===== src/rtl/tx_frame_ctrl_ble.sv =====
// Transmit frame sequencer: serializes bus/DMA words LSB-first into a header burst,
// a one-cycle idle gap and a payload burst, with TX-complete interrupt and DMA request.
module tx_frame_ctrl_ble #(
  parameter int DATA = 32
) (
  input  logic            clk,
  input  logic            reset,
  input  logic            start,
  input  logic [15:0]     header_size,
  input  logic [15:0]     payload_size,
  input  logic [DATA-1:0] word_in,
  input  logic            word_valid,
  output logic            word_ready,
  output logic            bit_out,
  output logic            bit_valid,
  input  logic            bit_ready,
  output logic            header_sel,
  output logic            payload_sel,
  output logic            tx_busy,
  output logic            tx_done,
  output logic            underrun_err,
  input  logic            tx_irq_en,
  input  logic            tx_irq_clear,
  output logic            tx_irq,
  output logic            chain_clr_tx_irq,
  input  logic            dma_mode,
  input  logic            dma_ack,
  input  logic            tx_dma_done,
  output logic            tx_dma_req,
  output logic [2:0]      state_dbg
);

  localparam logic [2:0] IDLE    = 3'd0;
  localparam logic [2:0] HEADER  = 3'd1;
  localparam logic [2:0] GAP     = 3'd2;
  localparam logic [2:0] PAYLOAD = 3'd3;
  localparam logic [2:0] DONE    = 3'd4;

  localparam int CW = $clog2(DATA + 1);
  localparam logic [CW-1:0] FULL = CW'(DATA);

  // Handshakes: a word moves on word_valid & word_ready, a bit moves on
  // bit_valid & bit_ready; valid sides hold their data until accepted.
  logic [2:0]      state;
  logic [15:0]     rem;
  logic [15:0]     pay_q;
  logic [DATA-1:0] sr;
  logic [CW-1:0]   sr_cnt;
  logic            underrun_q;
  logic            irq_flag;
  logic            ack_reg;
  logic            req_flag;
  logic            chain_q;

  logic in_sec;
  logic consume;
  logic load;
  logic need_more;
  logic last_bit;
  logic start_acc;

  always_comb begin
    in_sec     = (state == HEADER) || (state == PAYLOAD);
    bit_valid  = in_sec && (sr_cnt != '0);
    consume    = bit_valid && bit_ready;
    need_more  = rem > 16'(sr_cnt);
    // Refill either from empty or in the same cycle the last buffered bit leaves.
    word_ready = in_sec && need_more &&
                 ((sr_cnt == '0) || ((sr_cnt == CW'(1)) && consume));
    load       = word_ready && word_valid;
    last_bit   = consume && (rem == 16'd1);
    start_acc  = (state == IDLE) && start;
  end

  assign bit_out          = sr[0];
  assign header_sel       = (state == HEADER) && bit_valid;
  assign payload_sel      = (state == PAYLOAD) && bit_valid;
  assign tx_busy          = state != IDLE;
  assign tx_done          = state == DONE;
  assign underrun_err     = underrun_q;
  assign tx_irq           = irq_flag && tx_irq_en;
  assign chain_clr_tx_irq = chain_q;
  assign tx_dma_req       = dma_mode && req_flag;
  assign state_dbg        = state;

  always_ff @(posedge clk or negedge reset) begin
    if (!reset) begin
      state      <= IDLE;
      rem        <= '0;
      pay_q      <= '0;
      sr         <= '0;
      sr_cnt     <= '0;
      underrun_q <= 1'b0;
      irq_flag   <= 1'b0;
      ack_reg    <= 1'b0;
      req_flag   <= 1'b0;
      chain_q    <= 1'b0;
    end else begin
      chain_q <= tx_irq_clear;

      if (tx_dma_done)  ack_reg <= 1'b0;
      else if (dma_ack) ack_reg <= 1'b1;

      if (ack_reg)        req_flag <= 1'b0;
      else if (start_acc) req_flag <= 1'b1;

      if (tx_irq_clear) irq_flag <= 1'b0;
      else if (tx_done) irq_flag <= 1'b1;

      if (load) begin
        sr     <= word_in;
        sr_cnt <= FULL;
      end else if (consume) begin
        sr     <= {1'b0, sr[DATA-1:1]};
        sr_cnt <= sr_cnt - CW'(1);
      end

      if (in_sec && (sr_cnt == '0) && !load) underrun_q <= 1'b1;
      if (consume) rem <= rem - 16'd1;

      case (state)
        IDLE: begin
          if (start) begin
            pay_q      <= payload_size;
            underrun_q <= 1'b0;
            if (header_size != 16'd0) begin
              state <= HEADER;
              rem   <= header_size;
            end else if (payload_size != 16'd0) begin
              state <= PAYLOAD;
              rem   <= payload_size;
            end else begin
              state <= DONE;
            end
          end
        end
        HEADER: begin
          // Leftover high bits of the final header word are dropped here.
          if (last_bit) begin
            sr_cnt <= '0;
            state  <= (pay_q == 16'd0) ? DONE : GAP;
          end
        end
        GAP: begin
          state <= PAYLOAD;
          rem   <= pay_q;
        end
        PAYLOAD: begin
          if (last_bit) begin
            sr_cnt <= '0;
            state  <= DONE;
          end
        end
        DONE:    state <= IDLE;
        default: state <= IDLE;
      endcase
    end
  end

endmodule


===== config.mk =====
export PLATFORM = ihp-sg13g2
export DESIGN_NAME = tx_frame_ctrl_ble
export DESIGN_NICKNAME = d
export VERILOG_FILES = /design/src/rtl/tx_frame_ctrl_ble.sv
export SDC_FILE = /design/constraint.sdc
export NUM_CORES = 1
export LEC_CHECK = 0
export ABC_AREA = 1
export BUFFER_PORTS_ARGS = -buffer_cell sg13g2_buf_1
export CORE_MARGIN = 25
export CORE_UTILIZATION = 50
export CTS_CLUSTER_SIZE = 6
export DETAILED_ROUTE_END_ITERATION = 10
export PLACE_DENSITY = 0.85
export SYNTH_ARGS = -nofsm -noshare
export SYNTH_HDL_FRONTEND = slang
export SYNTH_SLANG_ARGS = --single-unit

===== constraint.sdc =====
create_clock -name clk -period 1.82 [get_ports clk]
set_input_delay 0.182 -clock clk [delete_from_list [all_inputs] [get_ports clk]]
set_output_delay 0.182 -clock clk [all_outputs]
set_load 0.03 [all_outputs]

Yosys cells after proc, flatten, opt, wreduce, memory -nomap -nowiden

Cells that the tools add are included.
W data, S select, Z words.

Flip-flop bits (word level): 78
Bits in latches: 0
RAM bits: 0
Bits in read-only memories: 0
Input port bits: 74
Output and inout bits: 14
Logic and storage cells: 80
Memories kept: 0

$add $sub $neg: 2
Multiply operators: 0
Div/mod/pow operators: 0
$lt $le $gt $ge: 1
Eq/ne operators: 9
Shift operators: 0
Multiplexer cells: 27
Bitwise gates (word level): 0
Reduce and logical (&&, ||, !) cells: 31

Operator list:

| operator                | count |
|---|---|
| $mux W16                | 4 |
| $mux W32                | 2 |
| $pmux W16 S2            | 1 |
| $reduce_bool A16 Y1     | 2 |
| $mux W6                 | 4 |
| $mux W3                 | 6 |
| $eq A16 B1 Y1 const B   | 1 |
| $gt A16 B6 Y1           | 1 |
| $logic_not A16 Y1       | 1 |
| $sub A16 B1 Y16 const B | 1 |
| $logic_and A1 B1 Y1     | 14 |
| $pmux W3 S4             | 1 |
| $mux W1                 | 9 |
| $reduce_bool A2 Y1      | 4 |
| $eq A3 B2 Y1 const B    | 2 |
| $eq A6 B1 Y1 const B    | 1 |
| $logic_not A6 Y1        | 1 |
| $ne A2 B2 Y1 const B    | 3 |
| $reduce_bool A6 Y1      | 1 |
| $sub A6 B1 Y6 const B   | 1 |
| $eq A3 B1 Y1 const B    | 1 |
| $eq A3 B3 Y1 const B    | 1 |
| $logic_not A3 Y1        | 1 |
| $reduce_and A3 Y1       | 1 |
| other kinds (5)         | 6 |

Logic depth before layout (Yosys ltp)

Gate-level depths: netlist (run 1).

Word-level depth: 13
Depth in mapped cells: 13

Worst setup path after synthesis (run 1)

Ideal clock, no wire load.

Kind: reg2reg
From: reg state[0] (netlist: state_dbg[0])
To: reg rem[13]
Library setup time: 120 ps
Data arrival time: 1380 ps
Required time: 1700 ps
Path slack: 320 ps
Stages on the path, launching flop included: 13
Buffers on the path: 1
Path through: dfrbpq_1 -> inv_1 -> nor2_2 -> nand3_1 -> buf_4 -> nor3_2 -> nand3_1 -> nor3_2 -> nand3_1 -> nand2_1 -> nand2_1 -> nand2_1 -> nand2_2

Cells in the longest elaborated chain, start to end: 9
Elaborated cells on any way between the ends: 12
Classes of those cells: eq/ne: 3; mux: 5; reduce/logical: 4

Ends and longest elaborated chain:

| item                                         | line | RTL |
|---|---|---|
| start: declaration                           | 44   | `logic [2:0] state;` |
| start signal: assignment                     | 141  | `state <= (pay_q == 16'd0) ? DONE : GAP;` |
| $eq A3 B1 Y1 or $eq A3 B2 Y1 (tied branches) | 63   | `in_sec = (state == HEADER) \|\| (state == PAYLOAD);` |
| $logic_or A1 B1 Y1                           | 63   |  |
| $logic_and A1 B1 Y1                          | 64   | `bit_valid = in_sec && (sr_cnt != '0);` |
| $logic_and A1 B1 Y1                          | 65   | `consume = bit_valid && bit_ready;` |
| $mux W16                                     | 119  | `if (consume) rem <= rem - 16'd1;` |
| $mux W16                                     | 129  | `end else if (payload_size != 16'd0) begin` |
| $mux W16                                     | 126  | `if (header_size != 16'd0) begin` |
| $mux W16                                     | 123  | `if (start) begin` |
| $pmux W16 S2 (*)                             | 121  | `case (state)` |
| end signal: assignment                       | 119  |  |
| end signal: assignment                       | 128  | `rem <= header_size;` |
| end signal: assignment                       | 131  | `rem <= payload_size;` |
| end: declaration                             | 45   | `logic [15:0] rem;` |

Every way passes the cells marked *; elsewhere a longest branch is shown, timed or not.
A chain may end at the register's enable or synchronous reset.

Final worst setup path (run 1)

From: reg sr_cnt[2]
To: reg rem[11]

Cells in the longest elaborated chain, start to end: 8

Ends and longest elaborated chain:

| item                     | line | RTL |
|---|---|---|
| start: declaration       | 48   | `logic [CW-1:0] sr_cnt;` |
| start signal: assignment | 115  | `sr_cnt <= sr_cnt - CW'(1);` |
| $reduce_bool A6 Y1 (*)   | 64   |  |
| $logic_and A1 B1 Y1 (*)  | 64   |  |
| $logic_and A1 B1 Y1 (*)  | 65   |  |
| $mux W16 (*)             | 119  |  |
| $mux W16                 | 129  |  |
| $mux W16                 | 126  |  |
| $mux W16                 | 123  |  |
| $pmux W16 S2 (*)         | 121  |  |

Marks and branches as above.

==> results of run 1 <==
==> path summary, 6_finish.rpt <==
path	start	end	slack [ns]	cells past startpoint
max	sr_cnt[2]$_DFF_PN0_	rem[11]$_DFF_PN0_	0.15	12
min in group asynchronous	reset	ack_reg$_DFFE_PN0P_	0.09	1
max in group asynchronous	reset	sr[16]$_DFFE_PN0P_	1.21	3
min reg2reg	ack_reg$_DFFE_PN0P_	req_flag$_DFFE_PN0P_	0.25	1
max reg2reg	sr_cnt[2]$_DFF_PN0_	rem[11]$_DFF_PN0_	0.15	12
min	dma_ack	ack_reg$_DFFE_PN0P_	0.02	3
==> stage by stage <==
stage,instances,total power [mW],hold slack (ns),setup WS [ns],utilization
after floorplan,539,4.71,0.214,0.320,-
after global placement,653,5.10,0.236,0.285,0.566
after detailed placement,653,5.20,0.243,0.175,0.566
after CTS,674,6.31,0.00775,0.110,0.595
after global routing,676,6.67,0.00703,0.0238,0.597
final,676,6.32,0.0219,0.152,0.597
==> worst max-delay path, stage by stage, from the launching register on <==
cell      delay (ns)
dfrbpq_1        0.25
nor2_1          0.08
nand3_1         0.07
nand3_1         0.16
nor3_2          0.19
nand3_1         0.20
buf_2           0.13
nor2_2          0.07
nand2_1         0.09
nor2_2          0.09
xor2_1          0.11
nand2_1         0.06
nand2_1         0.03
==> cells in the final DEF (no fill, tap or decap), types with 3 or more instances in the layout <==
| cell type | count |
|---|---|
| nand2_1 | 68 |
| o21ai_1 | 44 |
| inv_1 | 76 |
| nand2b_1 | 10 |
| nand4_1 | 8 |
| a21oi_1 | 68 |
| xnor2_1 | 4 |
| dfrbpq_1 | 78 |
| nor2_1 | 90 |
| buf_8 | 16 |
| a22oi_1 | 21 |
| nand3_1 | 16 |
| buf_1 | 136 |
| nor2_2 | 4 |
| nor4_1 | 6 |
| nor2b_1 | 11 |
| xor2_1 | 3 |
| buf_2 | 4 |
==> power by group <==
part	switching [mW]	total, mW	internal, mW
registers	0.288	3.56	3.27
clock network	0.442	1.11	0.665
logic	1.02	1.66	0.633
==> per-layer routing <==
layer,part of all wire,global-route usage,up-vias
Metal1,-,-,2094
Metal2,0.51,0.183,1854
Metal3,0.44,0.115,137
Metal4,0.052,0.00292,2
Metal5,0.00043,0,-
==> final cells by class <==
cell class	instances	area, um2
sequential	78	3820
clock buffer	17	392
multi-input combinational	363	3160
fill	778	5970
clock inverter	2	10.9
timing repair buffer	142	1060
inverter	74	403
==> cells by family (layout without fill, tap and decap cells) <==
kind of cell | after synthesis | in the layout | share of synthesized area
simple gates | 223 | 223 | 0.237
compound gates | 133 | 133 | 0.164
buf+inv | 98 | 235 | 0.0796
xor+xnor | 7 | 7 | 0.0134
flops | 78 | 78 | 0.505
==> what timing repair did <==
action / 4_1_cts / 5_1_grt
gates resized for setup: 0 / 2
hold endpoints to repair: 3 / 0
hold buffers: 2 / 0
setup endpoints to repair: 0 / 6
setup buffers: 0 / 2
==> flow_summary.ini, run 1 <==
[finish]
postLayoutCellArea_um2 = 8840
synthToLayoutAreaGrowth_pct = 16.8
drive_gt1_frac = 0.0429
largest_reg_flops = 32
top_register = sr
reg_top3 = sr (32), pay_q (16), rem (16)
nets = 750
diodes = 0

[routing]
drc_errors = 0
drt_iter0_markers = 364
drt_wl_total_um = 16100
first_pass_iters = 7
drtAntennaViolNets = 0
viasPerCell = 6.05
vias = 4087
routed-wl-metal3_um = 7060
wire_per_inst_um = 23.8
wl_metal2_um = 8200
wl_metal4_um = 842

[synth]
syn-num-nets = 613
synth_area_leaders = dfrbpq_1 51%, nor2_1 8.7%, a21oi_1 8.2%, nand2_1 6.5%, inv_1 5.3%
synth.avg_cell_area_um2 = 14.0
ys_seq_area_frac = 0.505
ys_warn_count = 1
synth_ff_type = dfrbpq_1
synth_largest_area_cell = dfrbpq_1
synth_cells = 539
synth_cell_types = 25
synth_top_area_share = 0.505
synthesis.area_um2 = 7570
ys_ff_latch = 78
yosys.cell_count.top_type = nor2_1
post_synth_most_frequent_cells = 91 x nor2_1, 78 x dfrbpq_1, 74 x inv_1

[global_routing]
first_global_vias = 4190
grt_max_degree = 17
grt_overflow = 0
grt_pass1_wl_um = 26000
grt_usage = 0.0732
antenna_found_initial = 0

[die]
dieWidth_um = 173
taps = 0
dieHeight_um = 173
pin_count = 88
floorplan.rows = 32
start_util = 0.511
die_area_um2 = 29900
fp.coreArea_um2 = 14800

[placed_design]
dpl_cell_area_um2 = 8370
hpwl_um = 13200
gp_congestion = 0.557
port_buffers = 87

[power]
p_per_area_nw_per_um2 = 715
cellLeakagePower_nw = 421
ir_drop_mv = 7.68

[sta]
slew_headroom = 0.890
final-max-slew-violation-count = 0
worstMarginPinSlew_ns = 0.276
fmaxAchievable_mhz = 599
rsz0062_at_grt = no
period_share = 0.917
skew_ns = 0.00619
setup_viol = 0
period_needed_ns = 1.67
setup_tns_ns = 0
drv_fanout = 1
hold_viol_final = 0

[clock_tree]
numCtsBuffers = 17
clk_path_buf_depth = 2
htreeDepth = 4
cts_tree = done
cts_root_buf = buf_4
path_clk_slew_ns = 0.03
cts_sinks = 78
clkLatencyLatePin_ns = 0.33

[worst_setup_path]
start_kind = flip-flop
worst-path-max-fanout = 6
critPathCaptureType = flip-flop
required_ns = 2.03
crit_type = flip-flop to flip-flop
arrival_ns = 1.88

[flow_run]
maxCapViolCount = 0

[min_path]
min_path_type = primary input to flip-flop

[status]
status = finished with violations
violations = max-fanout violations
No activity file was read; power rests on OpenSTA's default activity.
==> run 2: changes to the inputs <==
--- a/config.mk
+++ b/config.mk
@@ -7,6 +7,7 @@
 export LEC_CHECK = 0
 export ABC_AREA = 1
 export BUFFER_PORTS_ARGS = -buffer_cell sg13g2_buf_1
+export CORE_ASPECT_RATIO = 0.75
 export CORE_MARGIN = 25
 export CORE_UTILIZATION = 50
 export CTS_CLUSTER_SIZE = 6
==> flow_summary.ini, run 2 (synthesis results as in run 1) <==
[status]
status = finished with violations
violations = max-fanout violations

[routing]
wl_metal2_um = 8990
first_pass_iters = 5
routed-wl-metal3_um = 7300
wire_per_inst_um = 25.4
drt_iter0_markers = 290
vias = 4166
viasPerCell = 6.14
drt_wl_total_um = 17200
wl_metal4_um = 885
drtAntennaViolNets = 0
drc_errors = 0

[finish]
fillers = 729
multi_input_area_um2 = 3140
synthToLayoutAreaGrowth_pct = 22.1
nets = 753
final_cells = 679
final_cell_mix = 136 x buf_1, 91 x nor2_1, 78 x dfrbpq_1
top_register = sr
layout_commonest_cell = buf_1
drive_gt1_frac = 0.0442
reg_top3 = sr (32), pay_q (16), rem (16)
diodes = 0
regArea_um2 = 3820
largest_reg_flops = 32

[clock_tree]
cts_tree = done
cts-resized-gates = 0
cts_root_buf = buf_8
path_clk_slew_ns = 0.03
clk_path_buf_depth = 2
htreeDepth = 4
clkLatencyLatePin_ns = 0.29
cts_sinks = 78
numCtsBuffers = 17

[sta]
fmaxAchievable_mhz = 582
skew_ns = 0.00773
worstMarginPinSlew_ns = 0.277
final-max-slew-violation-count = 0
slew_headroom = 0.889
drv_fanout = 1
setup_viol = 0
hold_viol_final = 0
period_needed_ns = 1.72
period_share = 0.944
setup_tns_ns = 0

[die]
floorplan.rows = 27
pin_count = 88
taps = 0
dieWidth_um = 192
start_util = 0.524
fp.coreArea_um2 = 14500
dieHeight_um = 157
die_area_um2 = 30100

[worst_setup_path]
arrival_ns = 1.90
worstSetupStartpoint = sr_cnt[2]$_DFF_PN0_
critPathMaxStageDelay_ns = 0.24
start_kind = flip-flop
required_ns = 2.00
crit_type = flip-flop to flip-flop
worst-path-max-fanout = 6
crit_top_cell = nand3_1
path_cells = nor2_1, nand3_1, nand3_1, nor3_2, nand3_1, buf_4, nor3_2, nand3_1, nand2_1, nand2_1, nand2_1, nand2_2
critPathCaptureType = flip-flop
reg2reg_from = sr_cnt[2]$_DFF_PN0_
cpMaxStageDelayCell = dfrbpq_1

[global_routing]
grtUsagemetal2 = 0.201
grt_busiest_layer = Metal2
grtUsagemetal4 = 0.000302
use_metal3 = 0.120
grt_overflow = 0
grt_usage = 0.0781
grt_max_degree = 17
first_global_vias = 4092
antenna_found_initial = 0
grt_pass1_wl_um = 26600

[placed_design]
hpwl_um = 13400
port_buffers = 87
gp_congestion = 0.530
dp.cells = 652

[flow_run]
maxCapViolCount = 0

[power]
p_per_area_nw_per_um2 = 774
ir_drop_mv = 8.92
finalPower_mw = 7.15
cellLeakagePower_nw = 384

[min_path]
hp-start = dma_ack
min_path_type = primary input to flip-flop
run 2: where the power goes:
group / internal [mW] / switching (mW)
logic: 0.640 / 1.07
clock network: 1.32 / 0.559
registers: 3.27 / 0.287
total: 5.23 / 1.92
run 2: area by class of cell:
type                       instances  area share
clock inverter                     2     0.00118
clock buffer                      17      0.0811
sequential                        78       0.414
multi-input combinational        363       0.340
timing repair buffer             145       0.120
inverter                          74      0.0436
run 2: final timing paths:
path | to | slack (ns) | cells after the start
setup / recovery | rem[13]$_DFF_PN0_ | 0.10 | 12
hold / removal | ack_reg$_DFFE_PN0P_ | 0.06 | 3
setup reg to reg | rem[13]$_DFF_PN0_ | 0.10 | 12
hold reg to reg | req_flag$_DFFE_PN0P_ | 0.25 | 1
max in group asynchronous | chain_clr_tx_irq$_DFF_PN0_ | 1.12 | 3
min in group asynchronous | req_flag$_DFFE_PN0P_ | 0.17 | 1
run 2: what timing repair did:
item,4_1_cts,5_1_grt
pin swaps,1,2
setup buffers,2,4
hold endpoints to repair,2,0
setup endpoints to repair,1,23
hold buffers,2,0
run 2: metal layers:
layer / vias up / part of all wire
Metal5: - / 0.0028
Metal4: 10 / 0.051
Metal3: 209 / 0.42
Metal2: 1847 / 0.52
Metal1: 2100 / -
run 2: stage by stage:
stage | cell area, um2 | worst slack [ns] | hold WS [ns] | utilization
2_1_floorplan | 7570 | 0.320 | 0.214 | -
3_3_place_gp | 8380 | 0.192 | 0.239 | 0.580
3_5_place_dp | 8380 | 0.0532 | 0.247 | 0.580
4_1_cts | 9200 | 0.0901 | 0.0401 | 0.637
5_1_grt | 9240 | -0.00182 | 0.0437 | 0.639
6_report | 9240 | 0.101 | 0.0565 | 0.639
run 2: critical path, delay by kind of cell (launching register included):
family	cells	cell delay, ns
buf+inv	1	0.11
simple gates	11	1.25
flops	1	0.24
==> run 3: changes to the inputs <==
--- a/config.mk
+++ b/config.mk
@@ -12,7 +12,8 @@
 export CORE_UTILIZATION = 50
 export CTS_CLUSTER_SIZE = 6
 export DETAILED_ROUTE_END_ITERATION = 10
-export PLACE_DENSITY = 0.85
+export PLACE_DENSITY_LB_ADDON = 0.05
+export SETUP_SLACK_MARGIN = 0.4
 export SYNTH_ARGS = -nofsm -noshare
 export SYNTH_HDL_FRONTEND = slang
 export SYNTH_SLANG_ARGS = --single-unit
==> flow_summary.ini, run 3 (synthesis results as in run 1) <==
[status]
status = finished with violations
violations = max-fanout violations

[sta]
skew_ns = 0.00465
setup_tns_ns = 0
finalWorstSetupSlack_ns = 0.254
hold_ws_ns = 0.0560
fmaxAchievable_mhz = 639
rsz0062_at_grt = yes
worstMarginPinSlew_ns = 0.294
final-max-slew-violation-count = 0
drv_fanout = 1
slew_headroom = 0.883
setup_viol = 0
period_needed_ns = 1.57
hold_viol_final = 0
period_share = 0.860

[finish]
largest_reg_flops = 32
nets = 793
final_cell_mix = 162 x buf_1, 73 x inv_1, 68 x dfrbpq_1
reg_top3 = sr (32), pay_q (16), rem (16)
diodes = 0
layout_commonest_cell = buf_1
post-route-util = 0.728
postLayoutCellArea_um2 = 10500
drive_gt1_frac = 0.184
top_register = sr
synthToLayoutAreaGrowth_pct = 39.0

[power]
p_switching_mw = 2.12
clockPowerShare = 0.255
combinationalPowerShare = 0.285
ir_drop_mv = 8.97
cellLeakagePower_nw = 324
p_per_area_nw_per_um2 = 741
seq_power_share = 0.460
intPower_mw = 5.68
p_sw_frac = 0.272

[routing]
viasPerCell = 5.83
drc_errors = 0
first_pass_iters = 4
wire_per_inst_um = 25.2
drtAntennaViolNets = 0
drt_iter0_markers = 237
vias = 4266
drt_wl_total_um = 18500

[die]
floorplan.rows = 27
dieWidth_um = 192
pin_count = 88
dieHeight_um = 157
taps = 0
fp.coreArea_um2 = 14500
die_area_um2 = 30100
start_util = 0.524

[clock_tree]
cts_root_buf = buf_8
clk_path_buf_depth = 2
htreeDepth = 4
path_clk_slew_ns = 0.03
cts_sinks = 78
numCtsBuffers = 17
clkLatencyLatePin_ns = 0.30
cts_tree = done

[global_routing]
grt_max_degree = 17
grt_usage = 0.0790
antenna_found_initial = 0
grt_overflow = 0
grt_pass1_wl_um = 26900
first_global_vias = 4201

[worst_setup_path]
critPathMaxStageDelay_ns = 0.18
crit_type = flip-flop to flip-flop
cpMaxStageDelayCell = dfrbpq_2
path_cells = nor2_2, buf_1, buf_1, buf_1, buf_1, buf_1, buf_2, buf_1, buf_1, buf_1, buf_2, buf_1, buf_1, buf_2, nand3_1, nand2b_1, nand3_1, nand2_1
worst-path-max-fanout = 3
path_delay_family = buffers and inverters
critPathCaptureType = flip-flop
worst-path-buf-inv = 13
start_kind = flip-flop
arrival_ns = 1.74
crit_top_cell = buf_1
required_ns = 1.99

[flow_run]
maxCapViolCount = 0

[placed_design]
gp_congestion = 0.524
port_buffers = 87
hpwl_um = 13400
dp_slack_ns = 0.0967
dpl_cell_area_um2 = 8400

[min_path]
min_path_type = primary input to flip-flop
run 3: changes by cell type in the layout (fill, tap and decap cells not counted), moves of 5 or more:
| cell | before | now |
|---|---|---|
| dfrbpq_2 | 0 | 10 |
| nand2_2 | 1 | 8 |
| buf_4 | 2 | 7 |
| nor2_2 | 3 | 36 |
| dfrbpq_1 | 78 | 68 |
| buf_2 | 4 | 10 |
| nor2_1 | 91 | 58 |
| buf_16 | 16 | 29 |
| a21oi_1 | 68 | 48 |
| buf_1 | 136 | 162 |
| a21oi_2 | 0 | 20 |
| nand2_1 | 68 | 61 |
run 3: per-stage QoR:
step | std cells | total power, mW
final | 732 | 7.79
after global routing | 732 | 8.20
after CTS | 711 | 7.40
after detailed placement | 653 | 5.23
after global placement | 653 | 5.19
after floorplan | 539 | 4.72
run 3: timing repair:
item	CTS	global route
setup buffers	24	21
hold endpoints to repair	2	0
cloned	0	0
resized for setup	32	106
pin swaps	10	18
endpoints found under the setup margin	53	50
hold buffers	2	0
run 3: tightest hold or removal path, cell delays in order:
cell and delay (ns):
buf_1 0.06, nor2_2 0.05, a21oi_1 0.03
run 3: cell type report:
class | instances | area [um2]
Fill cell | 679 | 3940
Sequential cell | 78 | 3840
Multi-Input combinational cell | 363 | 3420
Timing Repair Buffer | 185 | 1990
Clock buffer | 30 | 844
Inverter | 74 | 408
Clock inverter | 2 | 10.9
run 3: layer usage:
metal / track usage / up-vias / wire [um]
Metal5: 0 / - / 0
Metal2: 0.178 / 1967 / 9030
Metal3: 0.142 / 101 / 8930
Metal1: - / 2198 / -
Metal4: 0 / 0 / 520
run 3: worst paths after layout:
check	from	endpoint	slack [ns]	depth (start not counted)
max	rem[10]$_DFF_PN0_	rem[15]$_DFF_PN0_	0.25	18
min	word_in[27]	sr[27]$_DFFE_PN0P_	0.06	3
max reg2reg	rem[10]$_DFF_PN0_	rem[15]$_DFF_PN0_	0.25	18
min reg2reg	ack_reg$_DFFE_PN0P_	req_flag$_DFFE_PN0P_	0.25	1
max in group asynchronous	reset	sr[2]$_DFFE_PN0P_	1.10	3
min in group asynchronous	reset	sr[16]$_DFFE_PN0P_	0.21	1
run 3: power by group through the flow:
stage	sequential (mW)	clock [mW]	combinational, mW
5_1_grt	3.64	2.08	2.47
3_5_place_dp	3.58	0	1.66
2_1_floorplan	3.52	0	1.19
6_report	3.59	1.99	2.22
3_3_place_gp	3.56	0	1.63
4_1_cts	3.57	2.00	1.83
